<file path="src/rtl/adder_share_arbiter.sv">
// -----------------------------------------------------------------------------
// adder_share_arbiter
//
// Shares a single external W-bit add/sub unit between two requesters using
// round-robin arbitration. The winner's operands are latched onto the unit's
// input buses and held for SETTLE_CYCLES cycles so the ripple path settles.
// The unit's sum and overflow are then captured, and a one-cycle done pulse
// goes to the winner.
//
// Ports
//   clk, rst              clock (rising edge), asynchronous active-high reset
//   req0/sub0/a0_in/b0_in requester 0: level request, op (1 = A-B), operands
//   req1/sub1/a1_in/b1_in requester 1: same as requester 0
//   add_sub/add_a/add_b   operand/op buses driven into the shared adder
//   add_c/add_ovf         result and signed-overflow returned by the adder
//   gnt                   one-hot grant, high while requester i owns the unit
//   busy                  high while an op is in flight (ISSUE and DONE)
//   done0/done1           one-cycle pulse, result/ovf valid for requester i
//   result/ovf            captured adder output of the last completed op
// -----------------------------------------------------------------------------
module adder_share_arbiter #(
    parameter int W             = 15,
    parameter int SETTLE_CYCLES = 2
) (
    input  logic         clk,
    input  logic         rst,
    input  logic         req0,
    input  logic         sub0,
    input  logic [W-1:0] a0_in,
    input  logic [W-1:0] b0_in,
    input  logic         req1,
    input  logic         sub1,
    input  logic [W-1:0] a1_in,
    input  logic [W-1:0] b1_in,
    output logic         add_sub,
    output logic [W-1:0] add_a,
    output logic [W-1:0] add_b,
    input  logic [W-1:0] add_c,
    input  logic         add_ovf,
    output logic [1:0]   gnt,
    output logic         busy,
    output logic         done0,
    output logic         done1,
    output logic [W-1:0] result,
    output logic         ovf
);

    // Counter only has to hold SETTLE_CYCLES-1 down to 0.
    localparam int CW = (SETTLE_CYCLES > 1) ? $clog2(SETTLE_CYCLES) : 1;

    typedef enum logic [1:0] {
        ST_IDLE,
        ST_ISSUE,
        ST_DONE
    } state_t;

    state_t        state_reg;
    logic [CW-1:0] cnt_reg;
    logic          last_reg;   // index of the most recently granted requester

    logic any_req;
    logic win;                 // 0 = requester 0 wins, 1 = requester 1 wins

    assign any_req = req0 | req1;
    // A lone requester always wins; on contention the one not served last wins.
    assign win     = (req0 & req1) ? ~last_reg : req1;

    always_ff @(posedge clk or posedge rst) begin
        if (rst) begin
            state_reg <= ST_IDLE;
            cnt_reg   <= '0;
            last_reg  <= 1'b1;   // requester 0 wins the first contention
            add_sub   <= 1'b0;
            add_a     <= '0;
            add_b     <= '0;
            gnt       <= 2'b00;
            busy      <= 1'b0;
            done0     <= 1'b0;
            done1     <= 1'b0;
            result    <= '0;
            ovf       <= 1'b0;
        end else begin
            case (state_reg)
                ST_IDLE: begin
                    if (any_req) begin
                        state_reg <= ST_ISSUE;
                        cnt_reg   <= CW'(SETTLE_CYCLES - 1);
                        last_reg  <= win;
                        gnt       <= win ? 2'b10 : 2'b01;
                        busy      <= 1'b1;
                        add_sub   <= win ? sub1  : sub0;
                        add_a     <= win ? a1_in : a0_in;
                        add_b     <= win ? b1_in : b0_in;
                    end
                end

                ST_ISSUE: begin
                    // Operand buses are left untouched here so the adder settles.
                    if (cnt_reg != '0) begin
                        cnt_reg <= cnt_reg - CW'(1);
                    end else begin
                        result    <= add_c;
                        ovf       <= add_ovf;
                        done0     <= gnt[0];
                        done1     <= gnt[1];
                        state_reg <= ST_DONE;
                    end
                end

                ST_DONE: begin
                    done0     <= 1'b0;
                    done1     <= 1'b0;
                    gnt       <= 2'b00;
                    busy      <= 1'b0;
                    state_reg <= ST_IDLE;
                end

                default: begin
                    state_reg <= ST_IDLE;
                end
            endcase
        end
    end

endmodule
</file>
<file path="config.mk">
export PLATFORM = asap7
export DESIGN_NAME = adder_share_arbiter
export DESIGN_NICKNAME = d
export VERILOG_FILES = /design/src/rtl/adder_share_arbiter.sv
export SDC_FILE = /design/constraint.sdc
export NUM_CORES = 1
export LEC_CHECK = 0
export ABC_CLOCK_PERIOD_IN_PS = 640
export BUFFER_PORTS_ARGS = -buffer_cell BUFx3_ASAP7_75t_R
export CELL_PAD_IN_SITES_DETAIL_PLACEMENT = 1
export CELL_PAD_IN_SITES_GLOBAL_PLACEMENT = 2
export CORE_MARGIN = 1
export CORE_UTILIZATION = 33
export CORNER = WC
export DETAILED_ROUTE_END_ITERATION = 10
export PLACE_DENSITY = 0.95
export SETUP_SLACK_MARGIN = 50.0
export SYNTH_ARGS = -nofsm -noshare
export SYNTH_HDL_FRONTEND = slang
export SYNTH_SLANG_ARGS = --single-unit
</file>
<file path="constraint.sdc">
# times in ps, capacitances in fF
create_clock -name clk -period 640 [get_ports clk]
set_input_delay 64 -clock clk [delete_from_list [all_inputs] [get_ports clk]]
set_output_delay 64 -clock clk [all_outputs]
set_load 5 [all_outputs]
</file>
<file path="asap7_excerpts/config.mk">
# Excerpt of asap7/config.mk
# A value set with ?= is a default, which the design's own settings replace.
export DONT_USE_CELLS          = *x1p*_ASAP7* *xp*_ASAP7*
export DONT_USE_CELLS          += SDF* ICG*
export IO_PLACER_H             ?= M4
export IO_PLACER_V             ?= M5
export MIN_ROUTING_LAYER       ?= M2
export MIN_CLK_ROUTING_LAYER   ?= M4
export MAX_ROUTING_LAYER       ?= M7
</file>
<file path="asap7_excerpts/tech.lef">
# Excerpt of asap7/lef/asap7_tech_1x_201209.lef
LAYER M2
  TYPE ROUTING ;
  DIRECTION HORIZONTAL ;
  WIDTH 0.018 ;
  PITCH 0.045 0.036 ;
END M2
LAYER M3
  TYPE ROUTING ;
  DIRECTION VERTICAL ;
  PITCH 0.036 ;
  WIDTH 0.018 ;
END M3
LAYER M4
  TYPE ROUTING ;
  DIRECTION HORIZONTAL ;
  PITCH 0.048 ;
  WIDTH 0.024 ;
END M4
LAYER M5
  TYPE ROUTING ;
  DIRECTION VERTICAL ;
  PITCH 0.048 ;
  WIDTH 0.024 ;
END M5
LAYER M6
  TYPE ROUTING ;
  DIRECTION HORIZONTAL ;
  PITCH 0.064 ;
  WIDTH 0.032 ;
END M6
LAYER M7
  TYPE ROUTING ;
  DIRECTION VERTICAL ;
  PITCH 0.064 ;
  WIDTH 0.032 ;
  TYPE ROUTING ;
  DIRECTION VERTICAL ;
END M7
# Excerpt of asap7/lef/asap7sc7p5t_28_R_1x_220121a.lef
SITE asap7sc7p5t
  CLASS CORE ;
  SIZE 0.054 BY 0.270 ;
END asap7sc7p5t
</file>
<file path="asap7_excerpts/setRC.tcl">
# Excerpt of asap7/setRC.tcl
# kohm/um and fF/um, for estimates until the routed wires are extracted.
set_layer_rc -layer M2 -resistance 4.62311E-02 -capacitance 1.84542E-01
set_layer_rc -layer M3 -resistance 3.63251E-02 -capacitance 1.53955E-01
set_layer_rc -layer M4 -resistance 2.03083E-02 -capacitance 1.89434E-01
set_layer_rc -layer M5 -resistance 1.93005E-02 -capacitance 1.71593E-01
set_layer_rc -layer M6 -resistance 1.18619E-02 -capacitance 1.76146E-01
set_layer_rc -layer M7 -resistance 1.25311E-02 -capacitance 1.47030E-01
set_wire_rc -signal -resistance 3.23151E-02 -capacitance 1.73323E-01
set_wire_rc -clock -resistance 5.13971E-02 -capacitance 1.44549E-01
</file>
<file path="asap7_excerpts/cells.lib">
/* Parts of the Liberty data used for synthesis and timing (excerpt, values as in the source). It
   holds, for a selection of cell families, the type with the most total area after synthesis (run
   1). It also covers part of the worst setup path after synthesis (run 1). Some of that path's arcs
   have their delay table, in full. Further tables are examples, with their first few index points
   only. All files have the units and conditions of the first. Other cells, attributes and tables
   are omitted. */
/* asap7/lib/NLDM/asap7sc7p5t_AO_RVT_SS_nldm_211120.lib.gz */
library (asap7sc7p5t_AO_RVT_SS_nldm_211120) {
  delay_model : table_lookup;
  capacitive_load_unit (1,ff);
  leakage_power_unit : "1pW";
  time_unit : "1ps";
  voltage_unit : "1V";
  nom_temperature : 100;
  nom_voltage : 0.63;
  operating_conditions (PVT_0P63V_100C) {
    process : 1;
    temperature : 100;
    voltage : 0.63;
  }
  lu_table_template (delay_template_7x7_x1) {
    variable_1 : input_net_transition;
    variable_2 : total_output_net_capacitance;
  }
  cell (AO222x2_ASAP7_75t_R) {
    area : 0.17496;
    leakage_power () {
      value : 2685.17;
    }
    pin (Y) {
      direction : output;
      function : "(A1 * A2) + (B1 * B2) + (C1 * C2)";
    }
    pin (A1) {
      direction : input;
      capacitance : 0.505873;
    }
    pin (A2) {
      direction : input;
      capacitance : 0.476042;
    }
    pin (B1) {
      direction : input;
      capacitance : 0.502801;
    }
    pin (B2) {
      direction : input;
      capacitance : 0.460242;
    }
    pin (C1) {
      direction : input;
      capacitance : 0.547447;
    }
    pin (C2) {
      direction : input;
      capacitance : 0.504078;
    }
  }
  cell (AOI21x1_ASAP7_75t_R) {
    area : 0.11664;
    pin (Y) {
      direction : output;
      function : "(!A1 * !B) + (!A2 * !B)";
      timing () {
        related_pin : "A2";
        timing_sense : negative_unate;
        timing_type : combinational;
        cell_rise (delay_template_7x7_x1) {
          index_1 ("5, 10, 20, 40, 80, 160, 320");
          index_2 ("0.36, 0.72, 1.44, 2.88, 5.76, 11.52, 23.04");
          values ( \
            "12.5109, 14.838, 19.4455, 28.5967, 46.8341, 83.2848, 156.095", \
            "13.9075, 16.2542, 20.8773, 30.0598, 48.3105, 84.7338, 157.555", \
            "16.424, 18.8221, 23.4439, 32.6812, 50.951, 87.3792, 160.26", \
            "19.9613, 22.8421, 28.1972, 37.7186, 55.9967, 92.5412, 165.263", \
            "24.6821, 28.2825, 34.9589, 46.445, 66.3129, 102.806, 175.137", \
            "30.551, 35.4307, 43.721, 58.2718, 82.5245, 122.307, 196.061", \
            "38.846, 44.9548, 55.9164, 74.4732, 104.993, 154.73, 236.706" \
          );
        }
      }
    }
    pin (A1) {
      direction : input;
      capacitance : 1.02945;
    }
    pin (A2) {
      direction : input;
      capacitance : 0.885352;
    }
    pin (B) {
      direction : input;
      capacitance : 1.06635;
    }
  }
}
/* asap7/lib/NLDM/asap7sc7p5t_INVBUF_RVT_SS_nldm_220122.lib.gz */
library (asap7sc7p5t_INVBUF_RVT_SS_nldm_211120) {
  lu_table_template (delay_template_7x7_x1) {
    variable_1 : input_net_transition;
    variable_2 : total_output_net_capacitance;
  }
  cell (INVx1_ASAP7_75t_R) {
    area : 0.04374;
    leakage_power () {
      value : 707.158;
    }
    pin (Y) {
      direction : output;
      function : "!A";
      timing () {
        related_pin : "A";
        timing_sense : negative_unate;
        timing_type : combinational;
        cell_fall (delay_template_7x7_x1) {
          index_1 ("5, 10, 20, 40, 80, 160, 320");
          index_2 ("0.72, 1.44, 2.88, 5.76, 11.52, 23.04, 46.08");
          values ( \
            "8.10077, 11.6397, 18.61, 32.5206, 60.4052, 116.053, 227.272", \
            "10.0385, 13.475, 20.5114, 34.4091, 62.2385, 117.783, 229.035", \
            "13.3213, 17.2632, 24.2587, 38.2193, 66.037, 121.527, 232.688", \
            "17.9629, 23.5335, 31.9242, 45.8725, 73.6283, 129.002, 240.03", \
            "24.2246, 32.2549, 44.0278, 61.344, 89.3587, 144.255, 254.776", \
            "32.7812, 43.8698, 60.0924, 84.6722, 119.795, 176.055, 286.655", \
            "43.8774, 59.4999, 82.2933, 116.631, 166.354, 236.966, 349.355" \
          );
        }
      }
    }
    pin (A) {
      direction : input;
      capacitance : 0.578766;
    }
  }
}
/* asap7/lib/NLDM/asap7sc7p5t_SEQ_RVT_SS_nldm_220123.lib */
library (asap7sc7p5t_SEQ_RVT_SS_nldm_220123) {
  lu_table_template (delay_template_7x7) {
    variable_1 : input_net_transition;
    variable_2 : total_output_net_capacitance;
  }
  power_lut_template (passive_power_template_7x1) {
    variable_1 : input_transition_time;
  }
  cell (DFFASRHQNx1_ASAP7_75t_R) {
    area : 0.37908;
    leakage_power () {
      value : 4004.39;
    }
    pin (QN) {
      direction : output;
      function : "IQN";
      timing () {
        related_pin : "CLK";
        timing_sense : non_unate;
        timing_type : rising_edge;
        cell_rise (delay_template_7x7) {
          index_1 ("5, 10, 20, 40, 80, 160, 320");
          index_2 ("0.72, 1.44, 2.88, 5.76, 11.52, 23.04, 46.08");
          values ( \
            "75.4111, 83.5419, 97.0244, 119.339, 158.132, 232.379, 380.235", \
            "77.2531, 85.3986, 98.8772, 121.191, 159.987, 234.236, 382.081", \
            "80.9714, 89.1247, 102.605, 124.919, 163.711, 237.961, 385.814", \
            "87.9139, 96.0466, 109.524, 131.846, 170.7, 245.036, 392.446", \
            "98.813, 106.946, 120.426, 142.748, 181.592, 255.913, 403.476", \
            "114.235, 122.371, 135.837, 158.144, 196.988, 271.286, 418.959", \
            "135.732, 143.872, 157.338, 179.663, 218.5, 292.651, 440.443" \
          );
        }
      }
    }
    pin (CLK) {
      direction : input;
      capacitance : 0.433982;
      internal_power () {
        when : "(!D * !RESETN * !SETN * !QN)";
        rise_power (passive_power_template_7x1) {
          index_1 ("5, 10");
          values ( \
            "0.212268, 0.210696" \
          );
        }
      }
    }
    pin (D) {
      direction : input;
      capacitance : 0.527811;
    }
    pin (RESETN) {
      direction : input;
      capacitance : 0.704025;
    }
    pin (SETN) {
      direction : input;
      capacitance : 1.02641;
    }
    ff (IQN,IQNN) {
      clear : "!SETN";
      clocked_on : "CLK";
      next_state : "!D";
      preset : "!RESETN";
    }
  }
}
</file>
# [Word level (Yosys, flattened, before mapping)]
# Index checks and enable logic that the tools add are counted.
[totals] input_bits=82 register_bits=56 n_memories=0 rom_bits=0 elab_cells=49 latch_bits=0 out_inout_bits=52 ram_bits=0
[classes] bitwise=4 n_mux=18 div_mod_pow=0 n_eq_ne=4 shift=0 n_mul=0 add_sub_neg=1 n_lt_le_gt_ge=0 reduce_logical=10
[op_table] operator="$mux W15" n=2
[op_table] operator="$reduce_and A2 Y1" n=6
[op_table] operator="$mux W2" n=4
[op_table] operator="$pmux W1 S2" n=4
[op_table] operator="$pmux W2 S2" n=2
[op_table] operator="$mux W1" n=6
[op_table] operator="$reduce_bool A2 Y1" n=3
[op_table] operator="$ne A2 B2 Y1 const B" n=2
[op_table] operator="$eq A2 B1 Y1 const B" n=1
[op_table] operator="$eq A2 B2 Y1 const B" n=1
[op_table] operator="$logic_not A2 Y1" n=1
[op_table] operator="$not A1 Y1" n=2
[op_table] operator="$and A1 B1 Y1" n=1
[op_table] operator="$or A1 B1 Y1" n=1
[op_table] operator="$sub A1 B1 Y1 const B" n=1

# [Depth between registers and ports, before layout]
# Gate-level depths: netlist (run 1).
[depth] ltp_word=5 depth_mapped=5

# [Worst setup path after synthesis (run 1)]
# OpenSTA, ideal clock, no wires.
[synth_path] path_type="register to register" start="reg state_reg[1]" end="reg ovf" setup_time_ps=37.7 synth_period_minus_slack_ps=355.1 stages_incl_launch_ff=6 slack_ps=284.9 required_ps=602.3 arrival_time_ps=317.4 path_buffers=2 path_cell_list="DFFASRHQNx1 > INVx1 > OR3x1 > BUFx2 > BUFx2 > AOI21x1"
[synth_via] elab_chain_cells=2
[synth_lines] item="start: declaration" line_no="57" rtl="state_t state_reg;"
[synth_lines] item="start signal: assignment" line_no="70" rtl="state_reg <= ST_IDLE;"
[synth_lines] item="start signal: assignment" line_no="86" rtl="state_reg <= ST_ISSUE;"
[synth_lines] item="start signal: assignment" line_no="106" rtl="state_reg <= ST_DONE;"
[synth_lines] item="$eq A2 B1 Y1" line_no="83" rtl="case (state_reg)"
[synth_lines] item="$reduce_and A2 Y1 (no source line)"
[synth_lines] item="end signal: assignment" line_no="103" rtl="ovf <= add_ovf;"
[synth_lines] item="end: declaration" line_no="45" rtl="output logic ovf"
# Every way passes these cells.
# A chain may end at the register's enable or synchronous reset.

# [Final worst setup path (run 1)]
[layout_path] start="reg state_reg[0]" end="reg add_b[13]"
[layout_via] elab_chain_cells=2
[layout_lines] item="$logic_not A2 Y1" line_no="83"
[layout_lines] item="$reduce_and A2 Y1 (no source line)"
[layout_lines] item="end signal: assignment" line_no="93" rtl="add_b <= win ? b1_in : b0_in;"
[layout_lines] item="end: declaration" line_no="37" rtl="output logic [W-1:0] add_b,"
# Every way passes these cells.

# [Use of the excerpt's cells after synthesis (run 1)]
[synth_cell_usage] lib_cell="DFFASRHQNx1" n=56 area_um2=21.228
[synth_cell_usage] lib_cell="AO222x2" n=31 area_um2=5.424
[synth_cell_usage] lib_cell="INVx1" n=76 area_um2=3.324
[synth_cell_usage] lib_cell="AOI21x1" n=16 area_um2=1.866
[synth_cell_usage] lib_cell="types not in the excerpt (14)" n=57 area_um2=5.672
[synth_cell_usage] lib_cell="all cells" n=236 area_um2=37.514

# [Cell delays on the worst setup path before layout (run 1)]
# OpenSTA, ideal clock, no wires.
[synth_path_start] path_type="register to register" launch_clock_arrival_ps=0.0
[synth_path_arcs] lib_cell="DFFASRHQNx1" pins="CLK to QN" edge_in_out="rise to rise" input_slew_ps=0.0 fanout=7 output_load_fF=4.50 cell_delay_ps=107.7
[synth_path_arcs] lib_cell="INVx1" pins="A to Y" edge_in_out="rise to fall" input_slew_ps=83.9 fanout=3 output_load_fF=1.55 cell_delay_ps=33.7
[synth_path_arcs] lib_cell="OR3x1" pins="B to Y" edge_in_out="fall to fall" input_slew_ps=35.7 fanout=1 output_load_fF=0.51 cell_delay_ps=47.4
[synth_path_arcs] lib_cell="BUFx2" pins="A to Y" edge_in_out="fall to fall" input_slew_ps=16.8 fanout=8 output_load_fF=6.69 cell_delay_ps=46.7
[synth_path_arcs] lib_cell="BUFx2" pins="A to Y" edge_in_out="fall to fall" input_slew_ps=40.0 fanout=10 output_load_fF=8.53 cell_delay_ps=59.4
[synth_path_arcs] lib_cell="AOI21x1" pins="A2 to Y" edge_in_out="fall to rise" input_slew_ps=49.0 fanout=1 output_load_fF=0.53 cell_delay_ps=22.4
[synth_capture] arrival_time_ps=317.4 required_ps=602.3 slack_ps=284.9

==> impl_metrics.csv, run 1 <==
group,metric,value,unit
sta,max_clock_freq,2.15,GHz
pwr,combPwrFrac,0.611,
global_route,grt_max_degree,57,
pwr,finalPower,0.515,mW
global_route,grt_pass1_wl,1710,µm
cells_and_area,multiInputGateArea,11.3,µm²
job,cap_violations,0,
clocking,cts-root-buf,"BUFx2",
die,die_h,12.7,µm
min_path,hp-class,"in2async",
clocking,cts_htree_levels,2,
global_route,grt_pass1_vias,3302,
placement,hpwlAfterDp,756,µm
sta,skew,11.2,ps
die,fp-row-count,39,
logic_synthesis,yosysTopAreaCell,"DFFASRHQNx1",
pwr,internal_power,0.298,mW
detailed_routing,drc,0,
critical_path,r2r_start,"state_reg[0]",
pwr,pwr-share-clk,0.075,
critical_path,critPathMaxFanout,20,
placement,globalplace.congestion,0.518,
critical_path,arrival,531,ps
logic_synthesis,synth_seq_cells,56,
cells_and_area,drive_gt1_frac,0.513,
detailed_routing,vias,3329,
die,die_width,12.7,µm
detailed_routing,via_per_inst,5.97,
clocking,ctsHoldBuffers,57,
critical_path,cp.required,706,ps
global_route,grt_use_m3,0.165,
cells_and_area,final_util,0.518,
detailed_routing,drt_first_pass_iters,4,
detailed_routing,wire_per_inst,1.96,µm
logic_synthesis,yosysTopAreaCellShare,0.566,
clocking,numCtsBuffers,5,
sta,finalSetupViolCount,0,
logic_synthesis,seq_area_frac_synth,0.566,
critical_path,critPathLaunchType,"flop",
cells_and_area,fillers,806,
logic_synthesis,avgSynthCellArea,0.159,µm²
pwr,power_density,8910,mW/mm²
logic_synthesis,ys_top_cells_by_count,"INVx1, DFFASRHQNx1, AO222x2, AND4x1, AOI21x1",
die,dieArea,160,µm²
run_status,status,"finished clean",
cells_and_area,syn2layout_area_growth,54.0,%
logic_synthesis,synth_cells,236,
sta,fin_crit_sh,0.728,
die,core_region_area,111,µm²
sta,finalSetupTns,0,ps
cells_and_area,finalNetCount,561,
cells_and_area,reg_top3,"add_a: 15 flops, add_b: 15 flops, result: 15 flops",
clocking,post_cts_resized,0,
critical_path,crit_type,"reg2reg",
logic_synthesis,synth.area.top_cells,"DFFASRHQNx1, AO222x2, INVx1, AOI21x1, AND4x1",
pwr,netSwitchingFraction,0.419,
clocking,tritoncts,"done",
detailed_routing,antenna_violating_nets_post_route,0,
pwr,vdd_drop_max,0.00377,V
pwr,power.leakage,551,nW
critical_path,ff2ff_path_depth,5,
clocking,clkSinkCount,56,
cells_and_area,antennaDiodeCount,0,
critical_path,ff2ff_setup_slack,174,ps
critical_path,cp-end-kind,"flop",
sta,finalHoldViolCount,0,
global_route,grt_usage,0.0827,
cells_and_area,seq_area,21.2,µm²
global_route,overflow,0,
logic_synthesis,syn_area,37.5,µm²
die,ioPinCount,134,
global_route,m4_usage,0.0353,
clocking,clkLatencyLatePin,90,ps
sta,period_minus_slack,466,ps
die,initial_utilization,0.337,
sta,rsz0062_at_grt,"no",
global_route,gr-max-usage-layer,"M2",
logic_synthesis,synth_ff_type,"DFFASRHQNx1",
critical_path,r2r-end,"add_b[13]",
clocking,clockBufferDepth,2,
logic_synthesis,post-synth-top-count-cell,"INVx1",
pwr,p_switching,0.216,mW
clocking,cts.clk_slew.worst_paths,82,ps
detailed_routing,drt-total-wl,1100,µm
logic_synthesis,synthArstFlopShare,1.00,
logic_synthesis,yosysWarnings,1,
clocking,cts_setup_buffers,0,
global_route,use_m2,0.182,
placement,numPortBuffers,133,
pwr,sequentialPowerShare,0.314,
sta,maxSlewViolCount,0,
sta,tightest_slew,258,ps
logic_synthesis,yosysUniqueCellTypes,18,
sta,slew_headroom,0.193,
detailed_routing,drt_iter0_drc,67,
[logic make-up (layout without fill, tap and decap cells)]
kind of cell | after synthesis | count (layout) | share of synthesized area
flip-flops | 56 | 56 | 0.566
buffers and inverters | 94 | 283 | 0.132
other | 1 | 56 | 0.00117
AO/OA/AOI/OAI | 63 | 63 | 0.242
AND/OR/NAND/NOR | 22 | 22 | 0.0591
[worst max-delay path by stage]
stage / start / end / slack [ps]
floorplan: rst / last_reg / 232
global placement: state_reg[0] / add_a[4] / 217
detailed placement: state_reg[0] / add_a[2] / 213
CTS: state_reg[0] / add_a[14] / 177
global route: state_reg[0] / add_b[13] / 161
finish: state_reg[0] / add_b[13] / 174
[area by class of cell]
type / instances / share of cell area
tie: 56 / 0.0424
sequential: 56 / 0.367
multi-input combinational: 85 / 0.196
clock buffer: 6 / 0.00984
inverter: 76 / 0.0580
timing repair buffer: 199 / 0.285
tap: 78 / 0.0394
clock inverter: 2 / 0.00278
[power by group through the flow]
stage	registers (mW)	logic [mW]	clock network [mW]
after CTS	0.161	0.312	0.0390
final	0.162	0.315	0.0384
after global routing	0.164	0.329	0.0415
after global placement	0.163	0.278	0
after detailed placement	0.164	0.282	0
after floorplan	0.161	0.210	0
[cells in the final DEF, fill, tap and decap left out, drive strengths merged, types with 2 or more instances in the layout]
| master | n |
|---|---|
| BUF | 205 |
| INV | 78 |
| DFFASRHQN | 56 |
| TIEHI | 56 |
| AO222 | 31 |
| AND4 | 16 |
| AOI21 | 16 |
| AO21 | 7 |
| NAND2 | 3 |
| OA22 | 3 |
| OR3 | 2 |
| OA211 | 2 |
| OAI22 | 2 |
[critical path, stage by stage, from the launching register on]
cell	delay [ps]
DFFASRHQNx1	145
AND2x4	50
OAI21x1	59
BUFx2	100
AO222x2	56
BUFx2	28
[metal layers]
metal / up-vias / wire, µm
M7: - / 0
M6: 0 / 0
M5: 0 / 50
M4: 59 / 118
M3: 245 / 520
M2: 1786 / 406
M1: 1239 / -
[metrics by stage]
step	setup slack, ps	std cells	hold slack, ps	instance area [µm²]
6_report	174	558	17.4	57.8
5_1_grt	161	558	14.1	57.8
4_1_cts	177	553	0.620	57.4
3_5_place_dp	213	488	85.2	52.5
3_3_place_gp	217	488	85.1	52.5
2_1_floorplan	232	291	81.1	39.9
No activity file was read; power rests on OpenSTA's default activity.
==> run 2, diff against run 1 <==
--- a/config.mk
+++ b/config.mk
@@ -5,15 +5,15 @@
 export SDC_FILE = /design/constraint.sdc
 export NUM_CORES = 1
 export LEC_CHECK = 0
-export ABC_CLOCK_PERIOD_IN_PS = 640
+export ABC_CLOCK_PERIOD_IN_PS = 420
 export BUFFER_PORTS_ARGS = -buffer_cell BUFx3_ASAP7_75t_R
 export CELL_PAD_IN_SITES_DETAIL_PLACEMENT = 1
 export CELL_PAD_IN_SITES_GLOBAL_PLACEMENT = 2
 export CORE_MARGIN = 1
-export CORE_UTILIZATION = 33
+export CORE_UTILIZATION = 27
 export CORNER = WC
 export DETAILED_ROUTE_END_ITERATION = 10
-export PLACE_DENSITY = 0.95
+export PLACE_DENSITY = 0.86
 export SETUP_SLACK_MARGIN = 50.0
 export SYNTH_ARGS = -nofsm -noshare
 export SYNTH_HDL_FRONTEND = slang
==> constraint.sdc (replaced) <==
# times in ps, capacitances in fF
create_clock -name clk -period 420 [get_ports clk]
set_input_delay 42 -clock clk [delete_from_list [all_inputs] [get_ports clk]]
set_output_delay 42 -clock clk [all_outputs]
set_load 5 [all_outputs]
==> run 2 against run 1 <==
  * Setup slack got worse by 100 ps
  * Sequential share of layout area is 0.59 points lower
  * Cell area up 1.6%
  * Clock skew fell by 6.2 ps
  * Global-route usage fell by 0.93 points
  * Wire length is 6.8% higher
  * Largest power group unchanged
==> impl_metrics.csv, run 2 (synthesized netlist as in run 1, its figures left out) <==
group,metric,value,unit
critical_path,crit_type,"reg2reg",
critical_path,crit_buf_inv,1,
critical_path,critPathLaunchType,"flop",
clocking,cts.clk_slew.worst_paths,45,ps
cells_and_area,drive_gt1_frac,0.519,
clocking,tritoncts,"done",
detailed_routing,drt_first_pass_iters,4,
detailed_routing,antenna_violating_nets_post_route,0,
global_route,grt_max_degree,43,
global_route,gr-max-usage-layer,"M2",
critical_path,ff2ff_path_depth,4,
critical_path,crit_slowest_cell,"DFFASRHQNx1",
cells_and_area,finalNetCount,567,
cells_and_area,layout_common_cells,"BUFx3, INVx1, BUFx2, DFFASRHQNx1, TIEHIx1",
die,initial_utilization,0.276,
detailed_routing,via_per_inst,6.02,
min_path,min_to,"result[6]",
global_route,use_m2,0.162,
min_path,min-delay-start,"add_c[6]",
cells_and_area,antennaDiodeCount,0,
sta,maxSlewViolCount,0,
detailed_routing,drt-total-wl,1170,µm
die,dieArea,190,µm²
pwr,vdd_drop_max,0.00365,V
sta,finalSetupTns,0,ps
critical_path,r2r-end,"add_b[1]",
clocking,numCtsBuffers,5,
die,core_region_area,136,µm²
placement,numPortBuffers,133,
sta,fin_crit_sh,0.823,
critical_path,r2r_start,"state_reg[0]",
cells_and_area,final_area,58.7,µm²
die,fp-row-count,43,
critical_path,cp-end-kind,"flop",
sta,slew_headroom,0.370,
cells_and_area,reg_top3,"add_a: 15 flops, add_b: 15 flops, result: 15 flops",
critical_path,cp.required,479,ps
cells_and_area,layout_commonest_cell,"BUFx3",
detailed_routing,wire_per_inst,2.05,µm
detailed_routing,drc,0,
sta,max_clock_freq,2.89,GHz
min_path,hp-class,"in2reg",
placement,globalplace.congestion,0.551,
sta,period_minus_slack,346,ps
global_route,grt_pass1_wl,1780,µm
clocking,clkLatencyLatePin,85,ps
min_path,hold_depth,4,
die,die_h,13.8,µm
job,cap_violations,0,
sta,tightest_slew,202,ps
clocking,clockBufferDepth,2,
detailed_routing,wl_m4,123,µm
sta,rsz0062_at_grt,"no",
detailed_routing,wl_m3,527,µm
pwr,power_density,12800,mW/mm²
detailed_routing,vias,3442,
global_route,grt_pass1_vias,3467,
critical_path,critPathTopFamily,"flip-flops",
critical_path,critPathMaxFanout,27,
pwr,power.leakage,558,nW
global_route,grt_use_m3,0.142,
critical_path,critPathMaxStageDelay,116,ps
die,ioPinCount,134,
clocking,cts-root-buf,"BUFx4",
run_status,status,"finished clean",
global_route,grt_usage,0.0734,
die,die_width,13.8,µm
sta,skew,5.01,ps
sta,finalSetupViolCount,0,
placement,dpl-instance-area,53.1,µm²
clocking,post_cts_resized,0,
detailed_routing,route.layer.m2.wl,460,µm
critical_path,ff2ff_setup_slack,74,ps
clocking,cts_htree_levels,2,
global_route,overflow,0,
global_route,m4_usage,0.0282,
critical_path,arrival,405,ps
clocking,clkSinkCount,56,
cells_and_area,syn2layout_area_growth,56.6,%
critical_path,cp_cell_sequence,"AND2x4, OAI21x1, BUFx6f, AO222x2",
sta,finalHoldViolCount,0,
detailed_routing,drt_iter0_drc,83,
clocking,cts_setup_buffers,0,
placement,hpwlAfterDp,797,µm
## run 2: cell count changes in the layout (fill, tap and decap cells not counted), sizes merged
| cell | before | now |
|---|---|---|
| BUF | 205 | 210 |
| INV | 78 | 77 |
| OA211 | 2 | 4 |
## run 2: layer usage
metal,up-vias,share of wire
M1,1257,-
M2,1857,0.39
M3,266,0.45
M4,62,0.11
M5,0,0.050
M6,0,0
M7,-,0
## run 2: cell type report
type,count,area (µm²)
flip-flops and latches,56,21.2
tie cells,56,2.45
inverters,76,3.35
clock inverters,1,0.102
clock buffers,7,0.656
multi-input cells,87,11.5
fillers,870,77.3
well taps,86,2.51
repair buffers,203,16.9
## run 2: worst max-delay path by stage
stage                 start        end  slack (ps)  cells after the start
2_1_floorplan  state_reg[1]        ovf          65                      5
3_3_place_gp   state_reg[0]   add_a[2]          63                      3
3_5_place_dp   state_reg[0]  add_a[11]          59                      3
4_1_cts        state_reg[0]   add_b[1]          53                      3
5_1_grt        state_reg[0]  add_a[12]          65                      4
6_report       state_reg[0]   add_b[1]          74                      4
## run 2: worst min-delay path, delay by kind of cell
| family | cells | cell delay, ps |
|---|---|---|
| buffers and inverters | 2 | 30 |
| AOI/OAI and AO/OA | 1 | 13 |
| and+or+nand+nor | 1 | 40 |
## run 2: what timing repair did
action,in CTS,in global routing
endpoints found under the setup margin,0,31
hold buffers,63,0
endpoints found under the hold margin,71,0
## run 2: power breakdown
group	switching, mW	internal (mW)
clock network	0.0379	0.0218
logic	0.253	0.193
registers	0.0306	0.214
total	0.322	0.429
## run 2: stage by stage
stage / instances / utilization / worst slack, ps / power (mW) / hold WS (ps)
final: 572 / 0.432 / 74.3 / 0.752 / 9.48
after global routing: 572 / 0.432 / 65.3 / 0.779 / 5.37
after CTS: 570 / 0.430 / 52.7 / 0.752 / 7.12
after detailed placement: 499 / 0.391 / 59.0 / 0.685 / 84.4
after global placement: 499 / 0.391 / 63.1 / 0.679 / 84.7
after floorplan: 291 / - / 64.9 / 0.564 / 64.9
==> run 3, diff against run 2 <==
--- a/config.mk
+++ b/config.mk
@@ -5,15 +5,15 @@
 export SDC_FILE = /design/constraint.sdc
 export NUM_CORES = 1
 export LEC_CHECK = 0
-export ABC_CLOCK_PERIOD_IN_PS = 420
+export ABC_CLOCK_PERIOD_IN_PS = 320
 export BUFFER_PORTS_ARGS = -buffer_cell BUFx3_ASAP7_75t_R
 export CELL_PAD_IN_SITES_DETAIL_PLACEMENT = 1
 export CELL_PAD_IN_SITES_GLOBAL_PLACEMENT = 2
 export CORE_MARGIN = 1
-export CORE_UTILIZATION = 27
+export CORE_UTILIZATION = 30
 export CORNER = WC
 export DETAILED_ROUTE_END_ITERATION = 10
-export PLACE_DENSITY = 0.86
+export PLACE_DENSITY = 0.9
 export SETUP_SLACK_MARGIN = 50.0
 export SYNTH_ARGS = -nofsm -noshare
 export SYNTH_HDL_FRONTEND = slang
==> constraint.sdc (replaced) <==
# times in ps, capacitances in fF
create_clock -name clk -period 320 [get_ports clk]
set_input_delay 32 -clock clk [delete_from_list [all_inputs] [get_ports clk]]
set_output_delay 32 -clock clk [all_outputs]
set_load 5 [all_outputs]
==> run 3 against run 2 <==
  * First-iteration DRC count increased by 6.0%
  * Die area shrank 8.6%
  * Global-route usage grew 1.5 points
  * Final cell count rose by 17%
  * Power rose by 56%
  * The run now ends with negative setup slack unresolved
  * Clock power up 34%
  * Critical endpoint is now add_a[7]
  * Clock skew grew 3.0 ps
  * Cell area grew 15%
  * Sequential share of layout area is 4.8 points lower
==> impl_metrics.csv, run 3 (synthesized netlist as in run 1, its figures left out) <==
group,metric,value,unit
placement,globalplace.congestion,0.546,
critical_path,critPathLaunchType,"flop",
sta,finalHoldViolCount,0,
global_route,grt_usage,0.0881,
sta,maxSlewViolCount,0,
cells_and_area,instances_no_fill,671,
critical_path,critPathMaxFanout,12,
global_route,grt_pass1_wl,1940,µm
clocking,numCtsBuffers,5,
cells_and_area,layout_common_cells,"BUFx2, BUFx3, INVx1, DFFASRHQNx1, TIEHIx1",
die,core_region_area,123,µm²
sta,fin_crit_sh,1.04,
cells_and_area,drive_gt1_frac,0.610,
clocking,clockBufferDepth,2,
job,cap_violations,0,
run_status,status,"finished with violations",
critical_path,arrival,412,ps
global_route,overflow,0,
cells_and_area,antennaDiodeCount,0,
die,die_width,13.2,µm
die,ioPinCount,134,
detailed_routing,drt-total-wl,1300,µm
clocking,cts_htree_levels,2,
detailed_routing,drc,0,
sta,slew_headroom,0.634,
global_route,grt_pass1_vias,3676,
sta,period_minus_slack,332,ps
sta,finalSetupViolCount,34,
clocking,cts.clk_slew.worst_paths,48,ps
clocking,tritoncts,"done",
sta,timing.hold.ws,2.26,ps
detailed_routing,drt_first_pass_iters,3,
detailed_routing,antenna_violating_nets_post_route,0,
die,fp-row-count,41,
sta,tightest_slew,117,ps
pwr,power.leakage,730,nW
pwr,vdd_drop_max,0.00878,V
clocking,clkLatencyLatePin,88,ps
die,initial_utilization,0.305,
die,die_h,13.2,µm
clocking,cts-root-buf,"BUFx4",
cells_and_area,reg_top3,"add_a: 15 flops, add_b: 15 flops, result: 15 flops",
critical_path,cp.required,400,ps
placement,hpwlAfterDp,786,µm
detailed_routing,via_per_inst,5.75,
global_route,grt_max_degree,25,
sta,rsz0062_at_grt,"yes",
pwr,power_density,17300,mW/mm²
detailed_routing,drt_iter0_drc,88,
sta,skew,8.03,ps
cells_and_area,layout_commonest_cell,"BUFx2",
die,dieArea,174,µm²
placement,numPortBuffers,133,
critical_path,cp-end-kind,"flop",
cells_and_area,finalNetCount,670,
sta,fin_ws,-12.2,ps
run_status,failed_checks,"negative setup slack",
clocking,clkSinkCount,56,
placement,placedCellCount,505,
detailed_routing,wire_per_inst,1.94,µm
sta,max_clock_freq,3.01,GHz
cells_and_area,syn2layout_area_growth,80.7,%
critical_path,crit_type,"reg2reg",
min_path,hp-class,"in2reg",
detailed_routing,vias,3860,
## run 3: cell count changes in the layout (fill, tap and decap cells not counted), moves of 2 or more
cell / change
BUFx12f: +3
OA211x2: -2
INVx1: -3
BUFx6f: +12
BUFx3: +4
INVx3: +2
BUFx2: +83
## run 3: what timing repair did
action / in CTS / in global routing
endpoints found under the setup margin: 108 / 108
pin swaps: 16 / 17
resized for setup: 26 / 6
gates cloned: 4 / 1
setup buffers: 44 / 31
hold buffers: 71 / 7
endpoints found under the hold margin: 60 / 5
## run 3: worst paths after layout
| kind | start | end | slack, ps | cells after the start |
|---|---|---|---|---|
| hold reg to reg | result[4] | result[4] | 104 | 2 |
| setup / recovery | state_reg[1] | add_a[7] | -12 | 4 |
| setup reg to reg | state_reg[1] | add_a[7] | -12 | 4 |
| min in group asynchronous | rst | add_a[14] | 13 | 4 |
| max in group asynchronous | rst | result[0] | 184 | 5 |
| hold / removal | add_c[8] | result[8] | 2 | 4 |
## run 3: metrics by stage
stage	setup slack (ps)	util	power (mW)	TNS, ps	instance area (µm²)
floorplan	-27.2	-	0.751	-759	40.3
CTS	-12.5	0.527	1.11	-284	64.8
finish	-12.2	0.551	1.17	-307	67.8
global placement	-3.94	0.441	0.917	-40.2	54.3
global route	-20.5	0.551	1.21	-652	67.8
detailed placement	-6.85	0.441	0.923	-68.3	54.3
## run 3: per-layer routing
metal  wire length (µm)  vias up  track usage
M1                    -     1457            -
M6                    0        0            0
M3                  675      251        0.188
M2                  458     2076        0.183
M7                    0        -            0
M4                   96       76       0.0255
M5                   73        0       0.0340
## run 3: worst max-delay path, stage by stage, from the launching register on
cell and delay [ps]:
DFFASRHQNx1 107, AND2x4 42, OA211x2 69, BUFx12f 38
AO222x2 68
## run 3: layout make-up
type                       instances  area [µm²]
fill                             909        55.3
timing repair buffer             308        26.1
sequential                        56        21.2
multi-input combinational         85        11.4
inverter                          76        3.47
tie                               56        2.45
tap                               82        2.39
clock buffer                       6       0.583
clock inverter                     2       0.190
## run 3: report_power, final
part / switching (mW) / internal [mW]
registers: 0.0336 / 0.281
clock network: 0.0521 / 0.0276
logic: 0.389 / 0.388
